[src/rtl/bp_encode_scheduler_if.sv]
// Group-descriptor and encoder-control bundle for bp_encode_scheduler.
// master = scheduler side, slave = upstream/encoder side.
interface bp_encode_scheduler_if #(
  parameter int NUM_COMP = 3
);
  logic                grp_valid;
  logic                grp_ready;
  logic [1:0]          grp_ecgidx;
  logic [1:0]          grp_sub_sample;
  logic [NUM_COMP-1:0] grp_comp_mask;
  logic                enc_load;
  logic [1:0]          enc_component_idx;
  logic [1:0]          enc_ecgidx;
  logic [1:0]          enc_sub_sample_info;
  logic                enc_component_skip;
  logic                enc_underflow_prevention;
  logic                enc_valid_op;
  logic [5:0]          enc_size;

  modport master (
    input  grp_valid, grp_ecgidx, grp_sub_sample, grp_comp_mask, enc_valid_op, enc_size,
    output grp_ready, enc_load, enc_component_idx, enc_ecgidx, enc_sub_sample_info,
           enc_component_skip, enc_underflow_prevention
  );

  modport slave (
    output grp_valid, grp_ecgidx, grp_sub_sample, grp_comp_mask, enc_valid_op, enc_size,
    input  grp_ready, enc_load, enc_component_idx, enc_ecgidx, enc_sub_sample_info,
           enc_component_skip, enc_underflow_prevention
  );
endinterface

[src/rtl/bp_encode_scheduler.sv]
// BP-mode ECG encode scheduler: issues each component of a group and models rate-buffer fill.
// Optional WAIT watchdog enabled by defining BPS_TIMEOUT_EN.
module bp_encode_scheduler #(
  parameter int NUM_COMP   = 3,
  parameter int BUF_SIZE   = 4096,
  parameter int DRAIN_BITS = 32,
  parameter int UF_THRESH  = 256,
  parameter int HEADROOM   = 150
`ifdef BPS_TIMEOUT_EN
  , parameter int TIMEOUT_CYC = 64
`endif
) (
  input  logic                          clk,
  input  logic                          rst,
  bp_encode_scheduler_if.master         bus,
  input  logic                          drain_en,
  output logic [$clog2(BUF_SIZE+1)-1:0] fullness,
  output logic                          grp_done,
  output logic                          overflow,
  output logic                          timeout_err
);
  localparam int FW = $clog2(BUF_SIZE+1);
  localparam logic signed [FW:0] BUF_S   = (FW+1)'(BUF_SIZE);
  localparam logic signed [FW:0] DRAIN_S = (FW+1)'(DRAIN_BITS);
  localparam logic [FW-1:0]      BUF_U   = FW'(BUF_SIZE);
  localparam logic [FW-1:0]      RDY_LIM = FW'(BUF_SIZE - HEADROOM);
  localparam logic [FW-1:0]      UF_LIM  = FW'(UF_THRESH);
  localparam logic [1:0]         LAST    = 2'(NUM_COMP - 1);

  typedef enum logic [1:0] {IDLE, ISSUE, WAIT, DONE} st_e;

  st_e                 st_q, st_d;
  logic [1:0]          comp_q, comp_d;
  logic [1:0]          ecg_q, ecg_d;
  logic [1:0]          sub_q, sub_d;
  logic [NUM_COMP-1:0] mask_q, mask_d;
  logic                skip_q, skip_d;
  logic                upf_q, upf_d;
  logic [FW-1:0]       full_q, full_d;
  logic                rdy_q;
  logic                ovf_q, ovf_set;
  logic signed [FW:0]  sum;
  logic                tmo_hit;
  logic                adv;

`ifdef BPS_TIMEOUT_EN
  localparam int TW = $clog2(TIMEOUT_CYC+1);
  logic [TW-1:0] tmo_q;
  logic          terr_q;

  // A timeout only fires when the encoder stays silent in the limit cycle.
  assign tmo_hit = (st_q == WAIT) && !bus.enc_valid_op && (tmo_q == TW'(TIMEOUT_CYC-1));

  always_ff @(posedge clk or negedge rst) begin
    if (!rst) begin
      tmo_q  <= '0;
      terr_q <= 1'b0;
    end else begin
      if (st_q == ISSUE)     tmo_q <= '0;
      else if (st_q == WAIT) tmo_q <= tmo_q + TW'(1);
      if (tmo_hit)           terr_q <= 1'b1;
    end
  end
  assign timeout_err = terr_q;
`else
  assign tmo_hit     = 1'b0;
  assign timeout_err = 1'b0;
`endif

  assign adv = bus.enc_valid_op || tmo_hit;

  // Add/drain in one signed expression, then clamp into [0, BUF_SIZE].
  always_comb begin
    sum = $signed({1'b0, full_q});
    if (st_q == WAIT && bus.enc_valid_op) sum = sum + $signed({{(FW-5){1'b0}}, bus.enc_size});
    if (drain_en) sum = sum - DRAIN_S;
    ovf_set = 1'b0;
    full_d  = full_q;
    if (sum[FW]) begin
      full_d = '0;
    end else if (sum > BUF_S) begin
      full_d  = BUF_U;
      ovf_set = 1'b1;
    end else begin
      full_d = sum[FW-1:0];
    end
  end

  always_comb begin
    st_d   = st_q;
    comp_d = comp_q;
    ecg_d  = ecg_q;
    sub_d  = sub_q;
    mask_d = mask_q;
    case (st_q)
      IDLE: if (bus.grp_valid && rdy_q) begin
        ecg_d  = bus.grp_ecgidx;
        sub_d  = bus.grp_sub_sample;
        mask_d = bus.grp_comp_mask;
        comp_d = '0;
        st_d   = ISSUE;
      end
      ISSUE: st_d = WAIT;
      WAIT: if (adv) begin
        if (comp_q == LAST) begin
          st_d = DONE;
        end else begin
          comp_d = comp_q + 2'd1;
          st_d   = ISSUE;
        end
      end
      DONE:    st_d = IDLE;
      default: st_d = IDLE;
    endcase
  end

  // Per-component controls are captured on entry to ISSUE so they hold through WAIT.
  always_comb begin
    skip_d = skip_q;
    upf_d  = upf_q;
    if (st_d == ISSUE && st_q != ISSUE) begin
      skip_d = ~mask_d[comp_d];
      upf_d  = full_d < UF_LIM;
    end
  end

  always_ff @(posedge clk or negedge rst) begin
    if (!rst) begin
      st_q   <= IDLE;
      comp_q <= '0;
      ecg_q  <= '0;
      sub_q  <= '0;
      mask_q <= '0;
      skip_q <= 1'b0;
      upf_q  <= 1'b0;
      full_q <= '0;
      rdy_q  <= 1'b0;
      ovf_q  <= 1'b0;
    end else begin
      st_q   <= st_d;
      comp_q <= comp_d;
      ecg_q  <= ecg_d;
      sub_q  <= sub_d;
      mask_q <= mask_d;
      skip_q <= skip_d;
      upf_q  <= upf_d;
      full_q <= full_d;
      rdy_q  <= (st_d == IDLE) && (full_q <= RDY_LIM);
      if (ovf_set) ovf_q <= 1'b1;
    end
  end

  assign bus.grp_ready                = rdy_q;
  assign bus.enc_load                 = (st_q == ISSUE);
  assign bus.enc_component_idx        = comp_q;
  assign bus.enc_ecgidx               = ecg_q;
  assign bus.enc_sub_sample_info      = sub_q;
  assign bus.enc_component_skip       = skip_q;
  assign bus.enc_underflow_prevention = upf_q;
  assign fullness                     = full_q;
  assign grp_done                     = (st_q == DONE);
  assign overflow                     = ovf_q;
endmodule

[src/flat_wrapper.sv]
// flat-port wrapper written by rule: the top's interface ports become plain ports
module bp_encode_scheduler_flat 
#(
  parameter int NUM_COMP   = 3,
  parameter int BUF_SIZE   = 4096,
  parameter int DRAIN_BITS = 32,
  parameter int UF_THRESH  = 256,
  parameter int HEADROOM   = 150

)
  (clk, rst, drain_en, fullness, grp_done, overflow, timeout_err, bus_grp_valid, bus_grp_ecgidx, bus_grp_sub_sample, bus_grp_comp_mask, bus_enc_valid_op, bus_enc_size, bus_grp_ready, bus_enc_load, bus_enc_component_idx, bus_enc_ecgidx, bus_enc_sub_sample_info, bus_enc_component_skip, bus_enc_underflow_prevention);
  bp_encode_scheduler_if #(.NUM_COMP(NUM_COMP)) bus_i ();
  input  logic clk;
  input  logic rst;
  input  logic drain_en;
  output logic [$clog2(BUF_SIZE+1)-1:0] fullness;
  output logic grp_done;
  output logic overflow;
  output logic timeout_err;
  input wire logic [$bits(bus_i.grp_valid)-1:0] bus_grp_valid;
  input wire logic [$bits(bus_i.grp_ecgidx)-1:0] bus_grp_ecgidx;
  input wire logic [$bits(bus_i.grp_sub_sample)-1:0] bus_grp_sub_sample;
  input wire logic [$bits(bus_i.grp_comp_mask)-1:0] bus_grp_comp_mask;
  input wire logic [$bits(bus_i.enc_valid_op)-1:0] bus_enc_valid_op;
  input wire logic [$bits(bus_i.enc_size)-1:0] bus_enc_size;
  output wire logic [$bits(bus_i.grp_ready)-1:0] bus_grp_ready;
  output wire logic [$bits(bus_i.enc_load)-1:0] bus_enc_load;
  output wire logic [$bits(bus_i.enc_component_idx)-1:0] bus_enc_component_idx;
  output wire logic [$bits(bus_i.enc_ecgidx)-1:0] bus_enc_ecgidx;
  output wire logic [$bits(bus_i.enc_sub_sample_info)-1:0] bus_enc_sub_sample_info;
  output wire logic [$bits(bus_i.enc_component_skip)-1:0] bus_enc_component_skip;
  output wire logic [$bits(bus_i.enc_underflow_prevention)-1:0] bus_enc_underflow_prevention;
  assign bus_i.grp_valid = bus_grp_valid;
  assign bus_i.grp_ecgidx = bus_grp_ecgidx;
  assign bus_i.grp_sub_sample = bus_grp_sub_sample;
  assign bus_i.grp_comp_mask = bus_grp_comp_mask;
  assign bus_i.enc_valid_op = bus_enc_valid_op;
  assign bus_i.enc_size = bus_enc_size;
  assign bus_grp_ready = bus_i.grp_ready;
  assign bus_enc_load = bus_i.enc_load;
  assign bus_enc_component_idx = bus_i.enc_component_idx;
  assign bus_enc_ecgidx = bus_i.enc_ecgidx;
  assign bus_enc_sub_sample_info = bus_i.enc_sub_sample_info;
  assign bus_enc_component_skip = bus_i.enc_component_skip;
  assign bus_enc_underflow_prevention = bus_i.enc_underflow_prevention;
  bp_encode_scheduler #(.NUM_COMP(NUM_COMP), .BUF_SIZE(BUF_SIZE), .DRAIN_BITS(DRAIN_BITS), .UF_THRESH(UF_THRESH), .HEADROOM(HEADROOM)) u_core (.clk(clk), .rst(rst), .bus(bus_i), .drain_en(drain_en), .fullness(fullness), .grp_done(grp_done), .overflow(overflow), .timeout_err(timeout_err));
endmodule
[config.mk]
export PLATFORM = asap7
export DESIGN_NAME = bp_encode_scheduler_flat
export DESIGN_NICKNAME = d
export VERILOG_FILES = /design/src/rtl/bp_encode_scheduler_if.sv /design/src/rtl/bp_encode_scheduler.sv /design/src/flat_wrapper.sv
export SDC_FILE = /design/constraint.sdc
export NUM_CORES = 1
export LEC_CHECK = 0
export BUFFER_PORTS_ARGS = -buffer_cell BUFx2_ASAP7_75t_R
export CAP_MARGIN = 40
export CORE_AREA = 1.2 1.2 11.4 7.6
export CORNER = WC
export CTS_CLUSTER_SIZE = 28
export DETAILED_ROUTE_END_ITERATION = 16
export DIE_AREA = 0 0 12.6 8.8
export PLACE_DENSITY = 0.81
export SYNTH_ARGS = -nofsm -noshare
export SYNTH_HDL_FRONTEND = slang
export SYNTH_SLANG_ARGS = --single-unit
[constraint.sdc]
# times in ps, capacitances in fF
create_clock -name clk -period 970 [get_ports clk]
set_clock_uncertainty 10 [all_clocks]
set_input_delay 0 -clock clk [delete_from_list [all_inputs] [get_ports clk]]
set_output_delay 0 -clock clk [all_outputs]
set_load 5 [all_outputs]
==> results of run 1 <==
## flip-flops by register name (all words and copies together), names as in the netlist
name / count
u_core.bus.enc_component_skip: 1
u_core.fullness: 13
u_core.bus.grp_ready: 1
u_core.bus.enc_ecgidx: 2
u_core.bus.enc_sub_sample_info: 2
u_core.bus.enc_underflow_prevention: 1
u_core.bus.enc_component_idx: 2
u_core.overflow: 1
u_core.st_q: 2
u_core.mask_q: 3
## synthesized netlist by cell type, types with 3 or more instances
cell	n
AND2x2	14
AND3x1	12
AND4x1	9
AO211x2	3
AO21x1	14
AOI21x1	7
BUFx2	9
DFFASRHQNx1	28
INVx1	29
NAND2x1	16
NOR2x1	11
OA211x2	7
OA21x2	12
OA31x2	3
OAI21x1	4
OR2x2	7
OR3x1	6
OR4x1	10
XNOR2x2	18
## tightest hold or removal path, cell delays in order
cell and delay [ps]:
BUFx2 23, BUFx2 26, BUFx2 27, NOR2x1 14
AO21x1 28, INVx1 14
## how the worst max path moves through the flow
stage | slack, ps | to | cells after the start
floorplan | 179 | u_core.fullness[1]$_DFF_PN0_ | 14
global placement | 175 | u_core.fullness[3]$_DFF_PN0_ | 13
detailed placement | 163 | u_core.fullness[3]$_DFF_PN0_ | 13
CTS | 145 | u_core.fullness[0]$_DFF_PN0_ | 14
global route | 116 | u_core.fullness[0]$_DFF_PN0_ | 14
finish | 137 | u_core.fullness[0]$_DFF_PN0_ | 14
## final cells by class
cell class | count | area, sq um | share of cell area (%)
multi-input cells | 175 | 20.0 | 49.3
flip-flops and latches | 28 | 10.6 | 26.1
clock inverters | 1 | 0.0729 | 0.179
tie cells | 29 | 1.27 | 3.12
repair buffers | 74 | 5.39 | 13.3
well taps | 46 | 1.34 | 3.30
inverters | 35 | 1.71 | 4.20
clock buffers | 3 | 0.219 | 0.538
## what timing repair did
action                                 4_1_cts  5_1_grt
endpoints found under the hold margin       41        0
hold buffers                                32        0
setup buffers                                0        0
## power groups by stage
stage                     Sequential [W]  Combinational (W)  Clock (W)
after detailed placement       0.0000549           0.000129          0
after floorplan                0.0000502           0.000113          0
final                          0.0000544           0.000134  0.0000114
after global placement         0.0000549           0.000128          0
after global routing           0.0000551           0.000140  0.0000124
after CTS                      0.0000542           0.000133  0.0000116
## cells by family after synthesis
family | after synthesis | share of synthesized area, %
XOR/XNOR | 20 | 9.66
AND/OR/NAND/NOR | 94 | 27.0
AO/OA/AOI/OAI | 58 | 21.8
adder cells (fa/ha/maj) | 3 | 1.39
buffers and inverters | 47 | 8.18
flip-flops | 28 | 31.7
other | 2 | 0.261
## stage by stage
| stage | total power, W | hold WS (ps) | util, % | area [sq um] |
|---|---|---|---|---|
| 3_5_place_dp | 0.000183 | 33.2 | 60.3 | 38.0 |
| 6_report | 0.000199 | 0.724 | 64.5 | 40.7 |
| 4_1_cts | 0.000199 | 0.395 | 64.5 | 40.7 |
| 2_1_floorplan | 0.000163 | -38.2 | - | 34.7 |
| 5_1_grt | 0.000207 | 0.188 | 64.5 | 40.7 |
| 3_3_place_gp | 0.000183 | 31.8 | 60.3 | 38.0 |
## metal layers
layer / up-vias / track usage [%] / part of all wire, %
M2: 1481 / 21.0 / 41
M1: 1014 / - / -
M3: 180 / 14.5 / 43
M4: 17 / 1.73 / 13
M5: 0 / 1.82 / 2.4
M7: - / 0 / 0
M6: 0 / 0 / 0
==> impl_metrics.yaml, run 1 <==
status:
  status: "finished, final reports clean"
global_routing:
  grt_pass1_vias: 2462
  overflow: 0
  grt_first_pass_wirelength_mm: 1.17
  grt_start_max_net_pins: 29
  track_usage_pct: 8.02
route:
  wl_per_cell_um: 1.89
  drc: 0
  wl_um: 738
  wl_m3_um: 321
  drt_iter0_drc: 25
  vias: 2692
  wl_m2_um: 306
  drt_first_pass_iters: 3
  wl_m4_um: 93
  detail-route-antenna-nets: 0
  viasPerCell: 6.88
floorplan:
  core_area_sq_um: 63.0
  die_w_um: 12.6
  io_pins: 44
  start_util_pct: 53.1
  die_h_um: 8.80
  fp-row-count: 23
  die_area_sq_um: 111
placement:
  place_ws_ps: 163
  io_buffers: 42
  place.gp.congestion: 0.604
  dp.cells: 355
  hpwl_um: 567
power:
  p_switching_w: 0.0000936
  intPower_w: 0.000105
  ir_drop_mv: 2.98
  power_frac_comb_pct: 67.0
  seqPwrFrac_pct: 27.3
  leakagePower_nw: 413
  p_clk_share_pct: 5.7
  power.density_nw_per_um2: 4900
  switching_share_pct: 47.0
sta:
  setup_viol: 0
  rsz0062_at_grt: "false"
  period_needed_ps: 833
  maxSlewViolCount: 0
  worst_slack_ps: 137
  hold_viol: 0
  worst_pin_slew_ps: 189
  fmaxAchievable_ghz: 1.20
  setup_tns_ps: 0
  max_slew_margin_pct: 41.0
  post-route-period-util_pct: 85.8
clock_network:
  clock_latency_ps: 81
  cts_tree: "built"
  clk_pin_slew_ps: 81
  clockBufferDepth: 2
  cts.sinks: 28
  cts_buffers: 3
  root_buffer: "BUFx2"
  h-tree-depth: 1
  cts_resized: 0
final_layout:
  final_cell_count_no_fill: 391
  final_common_cell: "BUFx2"
  layout-drive-gt1-share_pct: 45.5
  nFillCells: 350
  final_cell_mix: "BUFx2, INVx1, DFFASRHQNx1, TIEHIx1, XNOR2x2"
  fin_nets: 365
  diodes: 0
  syn2layout_area_growth_pct: 21.4
worst_setup_path:
  cpLargestDelayFamily: "compound AO/OA/AOI/OAI gates"
  crit_type: "flip-flop to flip-flop"
  critPathLaunch: "u_core.fullness[0]$_DFF_PN0_"
  end_kind: "flip-flop"
  reg2reg_from: "u_core.fullness[0]$_DFF_PN0_"
  slowest_delay_ps: 134
  path_buf_inv: 2
  startpoint_type: "flip-flop"
  worst_path_max_delay_cell: "DFFASRHQNx1"
  rrSetupSlack_ps: 137
  arrival_ps: 885
  cp_cell_sequence: "INVx4 -> AND2x2 -> FAx1 -> AOI221x1 -> OA31x2 -> OA211x2 -> XNOR2x2 -> OA211x2 -> AND4x1 -> AO21x1 -> AO32x2 -> AND2x4 -> AND3x1 -> BUFx2"
  cp_max_fo: 6
  crit_top_cell: "OA211x2"
  r2r_cells: 14
  reg2reg_to: "u_core.fullness[0]$_DFF_PN0_"
  cp.required_ps: 1022
worst_hold_path:
  hold_path_class: "input port to flip-flop"
  hold_path_startpoint: "bus_grp_comp_mask[2]"
  holdPathEnd: "u_core.mask_q[2]$_DFF_PN0_"
  min_path_cells: 6
yosys:
  synth_top_area_cell: "DFFASRHQNx1"
  netlist_instances: 252
  yosysSeqAreaShare_pct: 31.7
  synthTopCellsByArea: "DFFASRHQNx1, XNOR2x2, NAND2x1"
  synth.ff_latch_count: 28
  ys_types: 43
  netlist_area_sq_um: 33.5
  syn_area_per_cell_sq_um: 0.133
  synthFlopType: "DFFASRHQNx1"
  ys.warnings.count: 1
  yosysTopAreaCellShare_pct: 31.7
  async_reset_ff_share_pct: 100
run:
  max-cap-violations: 0
Note: power is estimated with default switching activity, not from simulation.
==> run 2, diff against run 1 <==
--- a/config.mk
+++ b/config.mk
@@ -7,12 +7,12 @@
 export LEC_CHECK = 0
 export BUFFER_PORTS_ARGS = -buffer_cell BUFx2_ASAP7_75t_R
 export CAP_MARGIN = 40
-export CORE_AREA = 1.2 1.2 11.4 7.6
+export CORE_AREA = 1.2 1.2 12.5 8.2
 export CORNER = WC
 export CTS_CLUSTER_SIZE = 28
 export DETAILED_ROUTE_END_ITERATION = 16
-export DIE_AREA = 0 0 12.6 8.8
-export PLACE_DENSITY = 0.81
+export DIE_AREA = 0 0 13.7 9.4
+export PLACE_DENSITY = 0.7
 export SYNTH_ARGS = -nofsm -noshare
 export SYNTH_HDL_FRONTEND = slang
 export SYNTH_SLANG_ARGS = --single-unit
==> run 2 against run 1 <==
  * The flow now finishes with violations (hold timing)
  * Clock power increased by 18%
  * Sequential power hardly changed
  * Via count decreased by 2.6%
  * Flip-flop and latch count is the same
  * Core utilization fell by 11 points
  * Critical path depth down 1
  * Sequential share of layout area increased by 0.20 points
  * Global-route usage down 1.1 points
  * Hold slack worse by 2.2 ps
  * Combinational power hardly changed
==> impl_metrics.yaml, run 2 (synthesis gave the netlist of run 1 again) <==
floorplan:
  core_area_sq_um: 75.8
  die_h_um: 9.40
  start_util_pct: 44.2
  fp-row-count: 25
  die_w_um: 13.7
  die_area_sq_um: 129
  io_pins: 44
worst_setup_path:
  crit_type: "flip-flop to flip-flop"
  rrSetupSlack_ps: 147
  r2r_cells: 13
  reg2reg_from: "u_core.fullness[0]$_DFF_PN0_"
  arrival_ps: 873
  startpoint_type: "flip-flop"
  reg2reg_to: "u_core.fullness[3]$_DFF_PN0_"
  cp_max_fo: 6
  end_kind: "flip-flop"
  cp.required_ps: 1020
power:
  p_clk_share_pct: 6.7
  p_switching_w: 0.0000929
  intPower_w: 0.000106
  power.density_nw_per_um2: 4940
  ir_drop_mv: 2.86
  switching_share_pct: 46.6
  leakagePower_nw: 404
  power_frac_comb_pct: 65.9
  seqPwrFrac_pct: 27.4
final_layout:
  fin_nets: 358
  largest_reg_flops: 13
  diodes: 0
  post-route-util_pct: 53.2
  syn2layout_area_growth_pct: 20.5
  layout-drive-gt1-share_pct: 44.4
  final_cell_mix: "BUFx2, INVx1, DFFASRHQNx1, TIEHIx1, XNOR2x2"
  final_common_cell: "BUFx2"
  nFillCells: 415
sta:
  post-route-period-util_pct: 84.8
  setup_viol: 0
  period_needed_ps: 823
  max_slew_margin_pct: 37.9
  maxSlewViolCount: 0
  setup_tns_ps: 0
  hold_viol: 2
  whs_ps: -1.47
  fmaxAchievable_ghz: 1.22
  rsz0062_at_grt: "false"
  worst_pin_slew_ps: 199
clock_network:
  cts_buffers: 3
  cts_resized: 0
  cts.sinks: 28
  cts_tree: "built"
  clk_pin_slew_ps: 47
  h-tree-depth: 1
  clockBufferDepth: 2
  clock_latency_ps: 81
  root_buffer: "BUFx4"
placement:
  place.gp.congestion: 0.632
  hpwl_um: 567
  io_buffers: 42
route:
  drc: 0
  drt_first_pass_iters: 3
  detail-route-antenna-nets: 0
  drt_iter0_drc: 73
  wl_um: 726
  wl_per_cell_um: 1.87
  viasPerCell: 6.76
  vias: 2622
global_routing:
  grt_first_pass_wirelength_mm: 1.16
  grt_start_max_net_pins: 29
  track_usage_pct: 6.91
  grt_pass1_vias: 2331
  overflow: 0
worst_hold_path:
  hold_path_startpoint: "bus_grp_valid"
  holdPathEnd: "u_core.st_q[0]$_DFF_PN0_"
  min_path_cells: 4
  hold_path_class: "input port to flip-flop"
run:
  max-cap-violations: 0
status:
  violations: "hold timing"
  status: "finished, violations left"
-- run 2: layer usage --
| layer | up-vias | global-route usage, % | routed length [um] |
|---|---|---|---|
| M7 | - | 0 | 0 |
| M1 | 1002 | - | - |
| M5 | 0 | 1.47 | 17 |
| M4 | 15 | 1.99 | 74 |
| M2 | 1445 | 19.3 | 346 |
| M3 | 160 | 11.0 | 287 |
| M6 | 0 | 0 | 0 |
-- run 2: worst max-delay path, cell delays in order, from the launching register on --
cell	delay (ps)
DFFASRHQNx1	128
INVx4	25
AND2x2	39
FAx1	57
AOI221x1	53
OA31x2	49
OA211x2	57
XNOR2x2	54
OA211x2	41
AND4x1	69
AO21x1	55
AO32x2	70
AND2x4	44
AND4x1	47
-- run 2: area by class of cell --
class                           count  area, sq um  area share (%)
Inverter                           35         1.71            4.23
Clock inverter                      1       0.0729           0.181
Clock buffer                        3        0.306           0.759
Tap cell                           50         1.46            3.61
Multi-Input combinational cell    175         20.0            49.7
Timing Repair Buffer               67         4.88            12.1
Tie cell                           29         1.27            3.14
Sequential cell                    28         10.6            26.3
-- run 2: how the worst max path moves through the flow --
stage          slack, ps                          from  depth (start not counted)                                               to
6_report             147  u_core.fullness[0]$_DFF_PN0_                         13                     u_core.fullness[3]$_DFF_PN0_
5_1_grt              121  u_core.fullness[0]$_DFF_PN0_                         13  u_core.bus.enc_underflow_prevention$_DFFE_PN0P_
4_1_cts              145  u_core.fullness[0]$_DFF_PN0_                         13  u_core.bus.enc_underflow_prevention$_DFFE_PN0P_
3_5_place_dp         144  u_core.fullness[0]$_DFF_PN0_                         13                     u_core.fullness[3]$_DFF_PN0_
3_3_place_gp         174  u_core.fullness[0]$_DFF_PN0_                         13                     u_core.fullness[3]$_DFF_PN0_
2_1_floorplan        179  u_core.fullness[0]$_DFF_PN0_                         14                     u_core.fullness[1]$_DFF_PN0_
-- run 2: through the flow --
stage               hold slack, ps  instance area (sq um)  total power (W)  cells  setup slack (ps)
detailed placement            33.1                   38.2         0.000183    359               144
CTS                          0.250                   40.4         0.000199    388               145
global route                  4.10                   40.4         0.000208    388               121
global placement              33.2                   38.2         0.000183    359               174
floorplan                    -38.2                   34.7         0.000163    279               179
finish                       -1.47                   40.4         0.000199    388               147
-- run 2: repair_timing --
item | 4_1_cts | 5_1_grt
endpoints found under the setup margin | 0 | 0
setup buffers | 0 | 0
hold buffers | 25 | 0
hold endpoints to repair | 40 | 0
-- run 2: power groups by stage --
| stage | Clock (W) | Combinational [W] | Sequential [W] |
|---|---|---|---|
| finish | 0.0000134 | 0.000131 | 0.0000546 |
| global route | 0.0000145 | 0.000138 | 0.0000556 |
| CTS | 0.0000135 | 0.000131 | 0.0000545 |
| detailed placement | 0 | 0.000128 | 0.0000551 |
| global placement | 0 | 0.000128 | 0.0000552 |
| floorplan | 0 | 0.000113 | 0.0000502 |
